**src/rtl/fp16_pkg.sv**
```systemverilog
// Shared types and field constants for the fp16 multiplier arbiter.
// Stage records carry a fixed-width id wide enough for up to eight requesters.
package fp16_pkg;

  typedef logic [15:0] fp16_t;

  localparam int SIGN_BIT = 15;
  localparam int EXP_HI   = 14;
  localparam int EXP_LO   = 10;
  localparam int MANT_HI  = 9;
  localparam int MANT_LO  = 0;
  localparam int BIAS     = 15;
  localparam int MAX_ID_W = 3;

  typedef struct packed {
    logic                valid;
    logic [MAX_ID_W-1:0] id;
    fp16_t               a;
    fp16_t               b;
  } mul_stage_t;

  typedef struct packed {
    logic                valid;
    logic [MAX_ID_W-1:0] id;
    fp16_t               prod;
  } resp_stage_t;

endpackage

```
**src/rtl/floatMut.sv**
```systemverilog
// Existing combinational fp16 multiplier: XOR sign, biased exponent add, truncated mantissa.
// Negative result exponent flushes to +0; no NaN/Inf/denormal/rounding handling.
module floatMut (
  input  logic [15:0] floatA,
  input  logic [15:0] floatB,
  output logic [15:0] product
);

  logic              sign_s;
  logic [10:0]       ma_s;
  logic [10:0]       mb_s;
  logic [21:0]       mp_s;
  logic signed [6:0] exp_s;
  logic [9:0]        mant_s;

  // Mantissa product, normalisation by at most one place, exponent rebias.
  always_comb begin
    sign_s = floatA[15] ^ floatB[15];
    ma_s   = {1'b1, floatA[9:0]};
    mb_s   = {1'b1, floatB[9:0]};
    mp_s   = 22'(ma_s) * 22'(mb_s);
    exp_s  = $signed({2'b00, floatA[14:10]}) + $signed({2'b00, floatB[14:10]})
             - 7'sd15 + (mp_s[21] ? 7'sd1 : 7'sd0);
    mant_s = 10'(mp_s >> (mp_s[21] ? 5'd11 : 5'd10));
    if (exp_s < 7'sd0) begin
      product = 16'h0000;
    end else begin
      product = {sign_s, exp_s[4:0], mant_s};
    end
  end

endmodule

```
**src/rtl/fp16_rr_arbiter.sv**
```systemverilog
// Combinational round-robin picker: first set request strictly after ptr_i, wrapping.
// Produces a one-hot grant and its encoded index.
module fp16_rr_arbiter #(
  parameter int NUM_REQ = 4,
  parameter int ID_W    = 2
) (
  input  logic [NUM_REQ-1:0] req_i,
  input  logic [ID_W-1:0]    ptr_i,
  output logic [NUM_REQ-1:0] grant_o,
  output logic [ID_W-1:0]    grant_id_o
);

  logic            found_s;
  logic [ID_W-1:0] idx_s;
  int              idx_int_s;

  // Scan offsets 1..NUM_REQ from the pointer so the last winner has lowest priority.
  always_comb begin
    grant_o    = '0;
    grant_id_o = '0;
    found_s    = 1'b0;
    idx_int_s  = 0;
    idx_s      = '0;
    for (int off = 1; off <= NUM_REQ; off++) begin
      idx_int_s = (int'(ptr_i) + off) % NUM_REQ;
      idx_s     = ID_W'(idx_int_s);
      if (!found_s && req_i[idx_s]) begin
        found_s        = 1'b1;
        grant_o[idx_s] = 1'b1;
        grant_id_o     = idx_s;
      end else begin
        found_s = found_s;
      end
    end
  end

endmodule

```
**src/rtl/fp16_mul_arbiter.sv**
```systemverilog
// Shares one floatMut among NUM_REQ requesters: round-robin grant, two-stage pipeline,
// single tagged response channel with backpressure that freezes the whole pipe.
module fp16_mul_arbiter
  import fp16_pkg::*;
#(
  parameter int NUM_REQ = 4,
  parameter int ID_W    = 2,
  parameter int CNT_W   = 16
) (
  input  logic                  clk,
  input  logic                  rst,
  input  logic [NUM_REQ-1:0]    req_valid,
  output logic [NUM_REQ-1:0]    req_ready,
  input  logic [NUM_REQ*16-1:0] req_a,
  input  logic [NUM_REQ*16-1:0] req_b,
  output logic                  resp_valid,
  input  logic                  resp_ready,
  output logic [ID_W-1:0]       resp_id,
  output logic [15:0]           resp_data,
  output logic                  busy,
  output logic [CNT_W-1:0]      op_count
);

  mul_stage_t        s1_q, s1_d;
  resp_stage_t       s2_q, s2_d;
  logic [ID_W-1:0]   rr_ptr_q, rr_ptr_d;
  logic [CNT_W-1:0]  op_count_q, op_count_d;
  logic [NUM_REQ-1:0] grant_s;
  logic [ID_W-1:0]   grant_id_s;
  logic              advance_s;
  logic              hs_s;
  fp16_t             prod_s;

  fp16_rr_arbiter #(.NUM_REQ(NUM_REQ), .ID_W(ID_W)) u_arb (
    .req_i      (req_valid),
    .ptr_i      (rr_ptr_q),
    .grant_o    (grant_s),
    .grant_id_o (grant_id_s)
  );

  floatMut u_mul (
    .floatA  (s1_q.a),
    .floatB  (s1_q.b),
    .product (prod_s)
  );

  // Grant gating, pipeline advance and counter next-state.
  always_comb begin
    advance_s  = !(s2_q.valid && !resp_ready);
    req_ready  = '0;
    s1_d       = s1_q;
    s2_d       = s2_q;
    rr_ptr_d   = rr_ptr_q;
    op_count_d = op_count_q;
    if (rst || !advance_s) begin
      req_ready = '0;
    end else begin
      req_ready = grant_s;
    end
    hs_s = |(req_valid & req_ready);
    if (advance_s) begin
      s1_d.valid = hs_s;
      s1_d.id    = MAX_ID_W'(grant_id_s);
      s1_d.a     = req_a[{grant_id_s, 4'b0000} +: 16];
      s1_d.b     = req_b[{grant_id_s, 4'b0000} +: 16];
      s2_d.valid = s1_q.valid;
      s2_d.id    = s1_q.id;
      s2_d.prod  = prod_s;
    end else begin
      s1_d = s1_q;
      s2_d = s2_q;
    end
    if (hs_s) begin
      rr_ptr_d = grant_id_s;
    end else begin
      rr_ptr_d = rr_ptr_q;
    end
    if (s2_q.valid && resp_ready) begin
      op_count_d = op_count_q + CNT_W'(1);
    end else begin
      op_count_d = op_count_q;
    end
  end

  // Pipeline, pointer and counter state.
  always_ff @(posedge clk or posedge rst) begin
    if (rst) begin
      s1_q       <= '0;
      s2_q       <= '0;
      rr_ptr_q   <= ID_W'(NUM_REQ - 1);
      op_count_q <= '0;
    end else begin
      s1_q       <= s1_d;
      s2_q       <= s2_d;
      rr_ptr_q   <= rr_ptr_d;
      op_count_q <= op_count_d;
    end
  end

  assign resp_valid = s2_q.valid;
  assign resp_id    = ID_W'(s2_q.id);
  assign resp_data  = s2_q.prod;
  assign busy       = s1_q.valid | s2_q.valid;
  assign op_count   = op_count_q;

endmodule
```
**config.mk**
```make
export PLATFORM = asap7
export DESIGN_NAME = fp16_mul_arbiter
export DESIGN_NICKNAME = d
export VERILOG_FILES = /design/src/rtl/fp16_pkg.sv /design/src/rtl/floatMut.sv /design/src/rtl/fp16_rr_arbiter.sv /design/src/rtl/fp16_mul_arbiter.sv
export SDC_FILE = /design/constraint.sdc
export NUM_CORES = 1
export LEC_CHECK = 0
export ABC_CLOCK_PERIOD_IN_PS = 960
export BUFFER_PORTS_ARGS = -buffer_cell BUFx2_ASAP7_75t_R
export CAP_MARGIN = 20
export CORE_ASPECT_RATIO = 1.25
export CORE_MARGIN = 1
export CORE_UTILIZATION = 40
export CORNER = TC
export DETAILED_ROUTE_END_ITERATION = 16
export MAX_ROUTING_LAYER = M5
export PLACE_DENSITY = 0.6
export RECOVER_POWER = 100
export SYNTH_ARGS = -nofsm -noshare
export SYNTH_HDL_FRONTEND = slang
export SYNTH_SLANG_ARGS = --single-unit
export TNS_END_PERCENT = 50
```
**constraint.sdc**
```tcl
# times in ps, capacitances in fF
create_clock -name clk -period 960 [get_ports clk]
set_input_delay 240 -clock clk [delete_from_list [all_inputs] [get_ports clk]]
set_output_delay 240 -clock clk [all_outputs]
set_load 2 [all_outputs]
```
Word level (Yosys, flattened, before mapping)

Index checks and enable logic that the tools add are counted.

Flip-flop bits (word level): 72
Input bits: 135
Output and inout port bits: 40
Logic and storage cells: 82

$add $sub $neg: 8
$mul: 1
$lt $le $gt $ge: 9
Shifts and indexed selects: 3
Muxes and demuxes: 31
Bitwise logic cells: 6
Reductions and logical operators: 15

Operators with widths:

| kind                                                | count |
|---|---|
| variable part select 64 x 7 -> 16 bit               | 2 |
| multiplier 11 x 11 -> 22 bit                        | 1 |
| >> shifter 22 x 5 -> 10 bit                         | 1 |
| two-way mux 4 bit                                   | 5 |
| adder 16 x 1 -> 16 bit, second input constant       | 1 |
| two-way mux 16 bit                                  | 1 |
| two-way mux 1 bit                                   | 13 |
| < comparator 2 x 3 -> 1 bit, second input constant  | 4 |
| OR 4 bit                                            | 3 |
| logical AND 1 bit                                   | 9 |
| binary-select mux 1 bit (select 2 bit)              | 4 |
| demux 1 bit (select 2 bit)                          | 4 |
| >= comparator 2 x 1 -> 1 bit, second input constant | 4 |
| two-way mux 2 bit                                   | 4 |
| adder 7 bit                                         | 1 |
| < comparator 7 x 1 -> 1 bit, second input constant  | 1 |
| subtractor 7 x 5 -> 7 bit, second input constant    | 1 |
| adder 5 x 5 -> 6 bit                                | 1 |
| adder 2 x 1 -> 2 bit, second input constant         | 2 |
| adder 2 bit, second input constant                  | 2 |
| AND 4 bit                                           | 1 |
| logical NOT 1 bit                                   | 4 |
| OR reduction 4 bit                                  | 1 |
| logical OR 1 bit                                    | 1 |
| 2 further kinds                                     | 2 |

Longest topological paths before layout

Gate-level depths: netlist of run 1.

Depth after elaboration: 16
Mapped depth: 23

Modules after synthesis

A second synthesis of run 1 with hierarchy kept.

Cells, all modules: 1118
Area, all modules: 128.391 um2

By module, submodules not included:

| module           | instances | cells an instance | area each (um2) | sequential area each (um2) |
|---|---|---|---|---|
| fp16_mul_arbiter | 1         | 529               | 64.881          | 27.294 |
| floatMut         | 1         | 558               | 60.405          | 0.000 |
| fp16_rr_arbiter  | 1         | 31                | 3.106           | 0.000 |

Worst setup path after synthesis of run 1

OpenSTA, ideal clock, no wires.

Path kind: register to register
Start point: reg s1_q[9] (netlist name)
End point: reg s2_q, in the netlist resp_data[1]
Setup time: 20.8 ps
Data arrival time: 830.7 ps
Data required time: 939.2 ps
Path slack: 108.5 ps
Stages on the path, launching flop included: 23
Buffers on the path: 4
Clock period less this slack: 851.5 ps
Path through: DFFASRHQNx1 -> BUFx3 -> BUFx2 -> OR2x2 -> FAx1 -> FAx1 -> INVx1 -> FAx1 -> INVx1 -> FAx1 -> INVx1 -> FAx1 -> MAJx2 -> AND2x2 -> AO22x1 -> AO21x1 -> OA21x2 -> OR4x1 -> BUFx6f -> AND3x2 -> OAI21x1 -> BUFx6f -> AO32x2

Word-level cells in the longest chain between the ends: 5

Ends and longest elaborated chain:

| item                           | RTL line                       | RTL |
|---|---|---|
| from (decl)                    | fp16_mul_arbiter.sv:24         | `mul_stage_t s1_q, s1_d;` |
| from (signal assigned)         | fp16_mul_arbiter.sv:88         | `s1_q <= '0;` |
| from (signal assigned)         | fp16_mul_arbiter.sv:93         | `s1_q <= s1_d;` |
| multiplier 11 x 11 -> 22 bit * | floatMut.sv:21                 | `mp_s = 22'(ma_s) * 22'(mb_s);` |
| two-way mux 1 bit              | floatMut.sv:23, floatMut.sv:24 |  |
| adder 7 bit                    | floatMut.sv:23                 | `- 7'sd15 + (mp_s[21] ? 7'sd1 : 7'sd0);` |
| < comparator 7 x 1 -> 1 bit    | floatMut.sv:25                 | `if (exp_s < 7'sd0) begin` |
| two-way mux 16 bit *           | floatMut.sv:25                 |  |
| to (signal assigned)           | fp16_mul_arbiter.sv:89         | `s2_q <= '0;` |
| to (signal assigned)           | fp16_mul_arbiter.sv:94         | `s2_q <= s2_d;` |
| to (decl)                      | fp16_mul_arbiter.sv:25         | `resp_stage_t s2_q, s2_d;` |

Every way passes the cells marked *; elsewhere a longest branch is shown, timed or not.
A chain may end at the register's enable or synchronous reset.

Worst setup path after layout of run 1

Start point: reg s1_q[5] (netlist name)
End point: reg s2_q, in the netlist resp_data[1]

The elaborated chain is that of the path after synthesis.

==> flow_metrics.tcl, run 1 <==
set metrics [dict create \
    min_period_ps 907 \
    antenna_cells 0 \
    drtPass1Iterations 4 \
    final_nets 1476 \
    setup_violations 0 \
    hold_path_end "resp_valid" \
    antenna_left 0 \
    gp_congestion 0.619 \
    worst_slew_pin_slew_ps 400 \
    drv_cap 0 \
    drt_wl_total_microns 2680 \
    gr-total-overflow 0 \
    drc 0 \
    ctsResizeCount 0 \
    synthFlopType "DFFASRHQNx1" \
    fp.dieW_microns 17.9 \
    finalClockSkew_ps 5.01 \
    synth_cell_types 41 \
    grt_pass1_wl_microns 4350 \
    grt_pass1_vias 8860 \
    setup-tns-final_ps 0 \
    rr_worst_depth 19 \
    cp_max_fo 13 \
    r2r_setup_slack_ps 53 \
    cts-root-buf "BUFx4" \
    ys_seq_elements 72 \
    synth_seq_area_share 0.217 \
    yosysWarnings 1 \
    outcome "complete, but fails checks" \
    maxSlewViolCount 64 \
    portBuffers 174 \
    synthCells 1058 \
    place_hpwl_microns 2230 \
    grt_usage 0.110 \
    cp-end-kind "register" \
    clk_pin_slew_ps 26 \
    avgSynthCellArea_sq_um 0.119 \
    synth_top_area_frac 0.217 \
    drive_above_1_share 0.434 \
    cts_buffers 9 \
    timing.fmax_ghz 1.10 \
    core_area_sq_um 312 \
    hp-start "s1_q[35]" \
    hp-class "reg2reg" \
    clock_sinks 72 \
    rr_endpoint "resp_data[1]" \
    yosysTopAreaCell "DFFASRHQNx1" \
    async_flop_share 1.00 \
    synth_area_leaders "DFFASRHQNx1 22%, FAx1 12%, AND2x2 8.6%" \
    holdBufCountCts 0 \
    io_pins 175 \
    cp-start-kind "register" \
    cts_max_path_buffers 2 \
    via_count 9083 \
    cts_max_level 3 \
    worstPathRequired_ps 1009 \
    start_util 0.403 \
    grt_start_max_net_pins 66 \
    vias_per_cell 6.41 \
    num_rows 73 \
    wire_per_inst_microns 1.89 \
    netlist_area_sq_um 126 \
    arrival_ps 957 \
    clock_latency_ps 67 \
    syn2layout_area_growth_pct 14.7 \
    violations "slew limit" \
    cts_setup_buffers 0 \
    drt-initial-drc-count 182 \
    rsz0062_at_grt "false" \
    cts_tree "done" \
    reg2reg_from "s1_q[5]" \
    hold_path_depth 1 \
    crit_type "reg2reg" \
    finalCritPeriodShare 0.945 \
    final_hold_viol_count 0 \
    die_height_microns 21.8 \
    maxSlewHeadroom -0.249 \
    fp.dieArea_sq_um 389 \
]
layer usage:
layer	vias to the layer above	track usage	wire (microns)
M7	-	-	0
M6	0	-	0
M5	0	0.0156	46
M4	53	0.0328	254
M3	433	0.172	1320
M2	5034	0.192	1050
M1	3563	-	-
stage by stage:
step           instances  setup slack [ps]  hold slack [ps]  utilization  cell area, sq um
6_report            1418              52.6             62.2        0.462               144
5_1_grt             1418              9.91             65.3        0.462               144
4_1_cts             1418              57.2             63.2        0.462               144
3_5_place_dp        1402              61.0             63.7        0.456               142
3_3_place_gp        1402              69.2             63.6        0.456               142
2_1_floorplan       1129               109             60.1            -               129
cells in the mapped netlist (4+ instances only):
master and count:
AO221x1 5, OA211x2 43, AO22x1 4, MAJx2 14
BUFx2 60, NAND2x1 24, OA22x2 6, XOR2x2 22
AND2x2 124, BUFx6f 5, XNOR2x1 7, FAx1 74
AO31x2 4, AND3x1 9, OR4x1 14, OR2x2 47
OR3x1 59, INVx1 171, DFFASRHQNx1 72, OAI21x1 12
OA21x2 20, AO32x1 7, AO21x1 90, AO32x2 8
NOR2x1 86, XNOR2x2 48
registers in the layout (all words and copies together), names as in the netlist:
| signal | cells |
|---|---|
| resp_id | 2 |
| s1_q | 35 |
| resp_valid | 1 |
| resp_data | 16 |
| rr_ptr_q | 2 |
| op_count | 16 |
cells in the final DEF, fill, tap and decap left out, types with 14 or more instances in the layout:
master	instances
AND2x2	124
AO21x1	90
BUFx2	176
BUFx3	19
DFFASRHQNx1	72
FAx1	74
INVx1	171
MAJx2	14
NAND2x1	24
NOR2x1	86
OA211x2	43
OA21x2	20
OR2x2	47
OR3x1	59
OR4x1	14
TIEHIx1	72
XNOR2x2	48
XOR2x2	22
how the worst max path moves through the flow:
stage | startpoint | end | slack, ps | cells after the start
after CTS | s1_q[5] | resp_data[7] | 57 | 19
after global routing | s1_q[5] | resp_data[7] | 10 | 19
after detailed placement | s1_q[5] | resp_data[4] | 61 | 19
after global placement | s1_q[5] | resp_data[7] | 69 | 19
after floorplan | s1_q[9] | resp_data[1] | 109 | 22
final | s1_q[5] | resp_data[1] | 53 | 19
cells by family (layout without fill, tap and decap cells):
logic type,count (synthesis),count (layout),synth area share
compound gates,210,210,0.184
xor+xnor,77,77,0.0991
fa+ha+maj,88,88,0.135
buf+inv,240,383,0.103
flops,72,72,0.217
other cells,1,72,0.000348
simple gates,370,370,0.262
area by class of cell:
class	count	area (sq um)
Clock buffer	10	1.12
Fill cell	1731	168
Timing Repair Buffer	195	14.5
Sequential cell	72	27.3
Tie cell	72	3.15
Inverter	172	7.54
Clock inverter	6	0.816
Multi-Input combinational cell	745	85.4
Tap cell	146	4.26
critical path: stages (launching register included):
cell	delay (ps)
DFFASRHQNx1	109
NOR2x1	38
FAx1	50
INVx1	21
FAx1	42
INVx1	18
FAx1	54
INVx1	19
FAx1	41
INVx1	22
FAx1	104
MAJx2	57
AND2x2	22
AO22x1	29
AO21x1	29
OA21x2	30
OR4x1	58
AND3x1	42
OAI21x1	50
AO32x2	47
Power of run 1 is not shown: default switching activity piles up to over one toggle a cycle in this logic, so the estimate is an artifact.
==> run 2: changes to the inputs <==
--- a/config.mk
+++ b/config.mk
@@ -8,7 +8,7 @@
 export ABC_CLOCK_PERIOD_IN_PS = 960
 export BUFFER_PORTS_ARGS = -buffer_cell BUFx2_ASAP7_75t_R
 export CAP_MARGIN = 20
-export CORE_ASPECT_RATIO = 1.25
+export CORE_ASPECT_RATIO = 1.1
 export CORE_MARGIN = 1
 export CORE_UTILIZATION = 40
 export CORNER = TC
==> flow_metrics.tcl, run 2 (synthesis gave the netlist of run 1 again) <==
set metrics [dict create \
    drc 0 \
    maxSlewHeadroom -0.305 \
    timing.fmax_ghz 1.11 \
    antenna_cells 0 \
    cts_max_path_buffers 2 \
    fin_ws_ps 60.1 \
    holdBufCountCts 0 \
    worst-path-buf-inv 4 \
    vias_per_cell 6.45 \
    drt-initial-drc-count 249 \
    cp-end-kind "register" \
    crit_family "adder cells" \
    cts_setup_buffers 0 \
    via_count 9079 \
    cts_tree "done" \
    start_util 0.406 \
    worst_slew_pin_slew_ps 418 \
    cts-root-buf "BUFx4" \
    critical_path.max_stage_delay_ps 111 \
    place_ws_ps 57.9 \
    cp-start-kind "register" \
    ctsResizeCount 0 \
    crit_top_cell "FAx1" \
    drive_above_1_share 0.434 \
    gr-total-overflow 0 \
    clock_latency_ps 64 \
    min_period_ps 900 \
    num_rows 68 \
    violations "slew limit" \
    cts_max_level 3 \
    io_pins 175 \
    arrival_ps 946 \
    die_height_microns 20.6 \
    core_area_sq_um 309 \
    syn2layout_area_growth_pct 14.3 \
    fp.dieArea_sq_um 389 \
    final_common_cell "BUFx2" \
    grt_pass1_vias 8723 \
    finalCritPeriodShare 0.937 \
    cts_buffers 9 \
    grt_usage 0.109 \
    gp_congestion 0.619 \
    grt_pass1_wl_microns 4320 \
    drt_wl_total_microns 2650 \
    critPathSlowestCell "DFFASRHQNx1" \
    final_hold_viol_count 0 \
    final_core_utilization 0.465 \
    wire_per_inst_microns 1.88 \
    rsz0062_at_grt "false" \
    crit_type "reg2reg" \
    crit_chain "NOR2x1 > FAx1 > INVx1 > FAx1 > INVx1 > FAx1 > INVx1 > FAx1 > INVx1 > FAx1 > MAJx2 > AND2x2 > AO22x1 > AO21x1 > OA21x2 > OR4x1 > AND3x2 > OAI21x1 > AO32x2" \
    grt_start_max_net_pins 66 \
    largest_register_ffs 35 \
    clk_pin_slew_ps 25 \
    largest-register "s1_q" \
    holdWs_ps 57.6 \
    setup-tns-final_ps 0 \
    drv_cap 0 \
    hp-class "reg2reg" \
    drtPass1Iterations 4 \
    layout_common_cells "176 x BUFx2, 171 x INVx1, 124 x AND2x2" \
    place_hpwl_microns 2190 \
    clock_sinks 72 \
    finalClockSkew_ps 4.53 \
    final_nets 1476 \
    fp.dieW_microns 18.9 \
    antenna_left 0 \
    worstPathRequired_ps 1006 \
    maxSlewViolCount 64 \
    setup_violations 0 \
    portBuffers 174 \
    cp_max_fo 14 \
    outcome "complete, but fails checks" \
]
## run 2: worst paths after layout
path                           from            to  slack, ps  cells after the start
max                         s1_q[6]  resp_data[7]         60                     19
min                        s1_q[35]    resp_valid         58                      1
max reg2reg                 s1_q[6]  resp_data[7]         60                     19
min reg2reg                s1_q[35]    resp_valid         58                      1
max in group asynchronous       rst   rr_ptr_q[1]        511                      3
min in group asynchronous       rst  resp_data[2]        212                      2
## run 2: per-layer routing
metal  GRT usage  part of all wire  routed length [microns]  vias to the layer above
M7             -                 0                        0                        -
M6             -                 0                        0                        0
M5        0.0166             0.022                       59                        0
M4        0.0344              0.10                      267                       65
M3         0.162              0.47                     1260                      446
M2         0.197              0.40                     1070                     5002
M1             -                 -                        -                     3566
## run 2: per-stage QoR
| stage | cell area (sq um) | instances |
|---|---|---|
| 4_1_cts | 144 | 1407 |
| 3_3_place_gp | 142 | 1392 |
| 6_report | 144 | 1407 |
| 2_1_floorplan | 129 | 1129 |
| 5_1_grt | 144 | 1407 |
| 3_5_place_dp | 142 | 1392 |
## run 2: final cells by class
type	instances	area [sq um]
clock buffers	12	1.47
clock inverters	3	0.292
fillers	1754	166
inverters	172	7.54
multi-input cells	745	85.4
flip-flops and latches	72	27.3
well taps	136	3.97
tie cells	72	3.15
repair buffers	195	14.6
Power of run 2 is left out for the same reason.
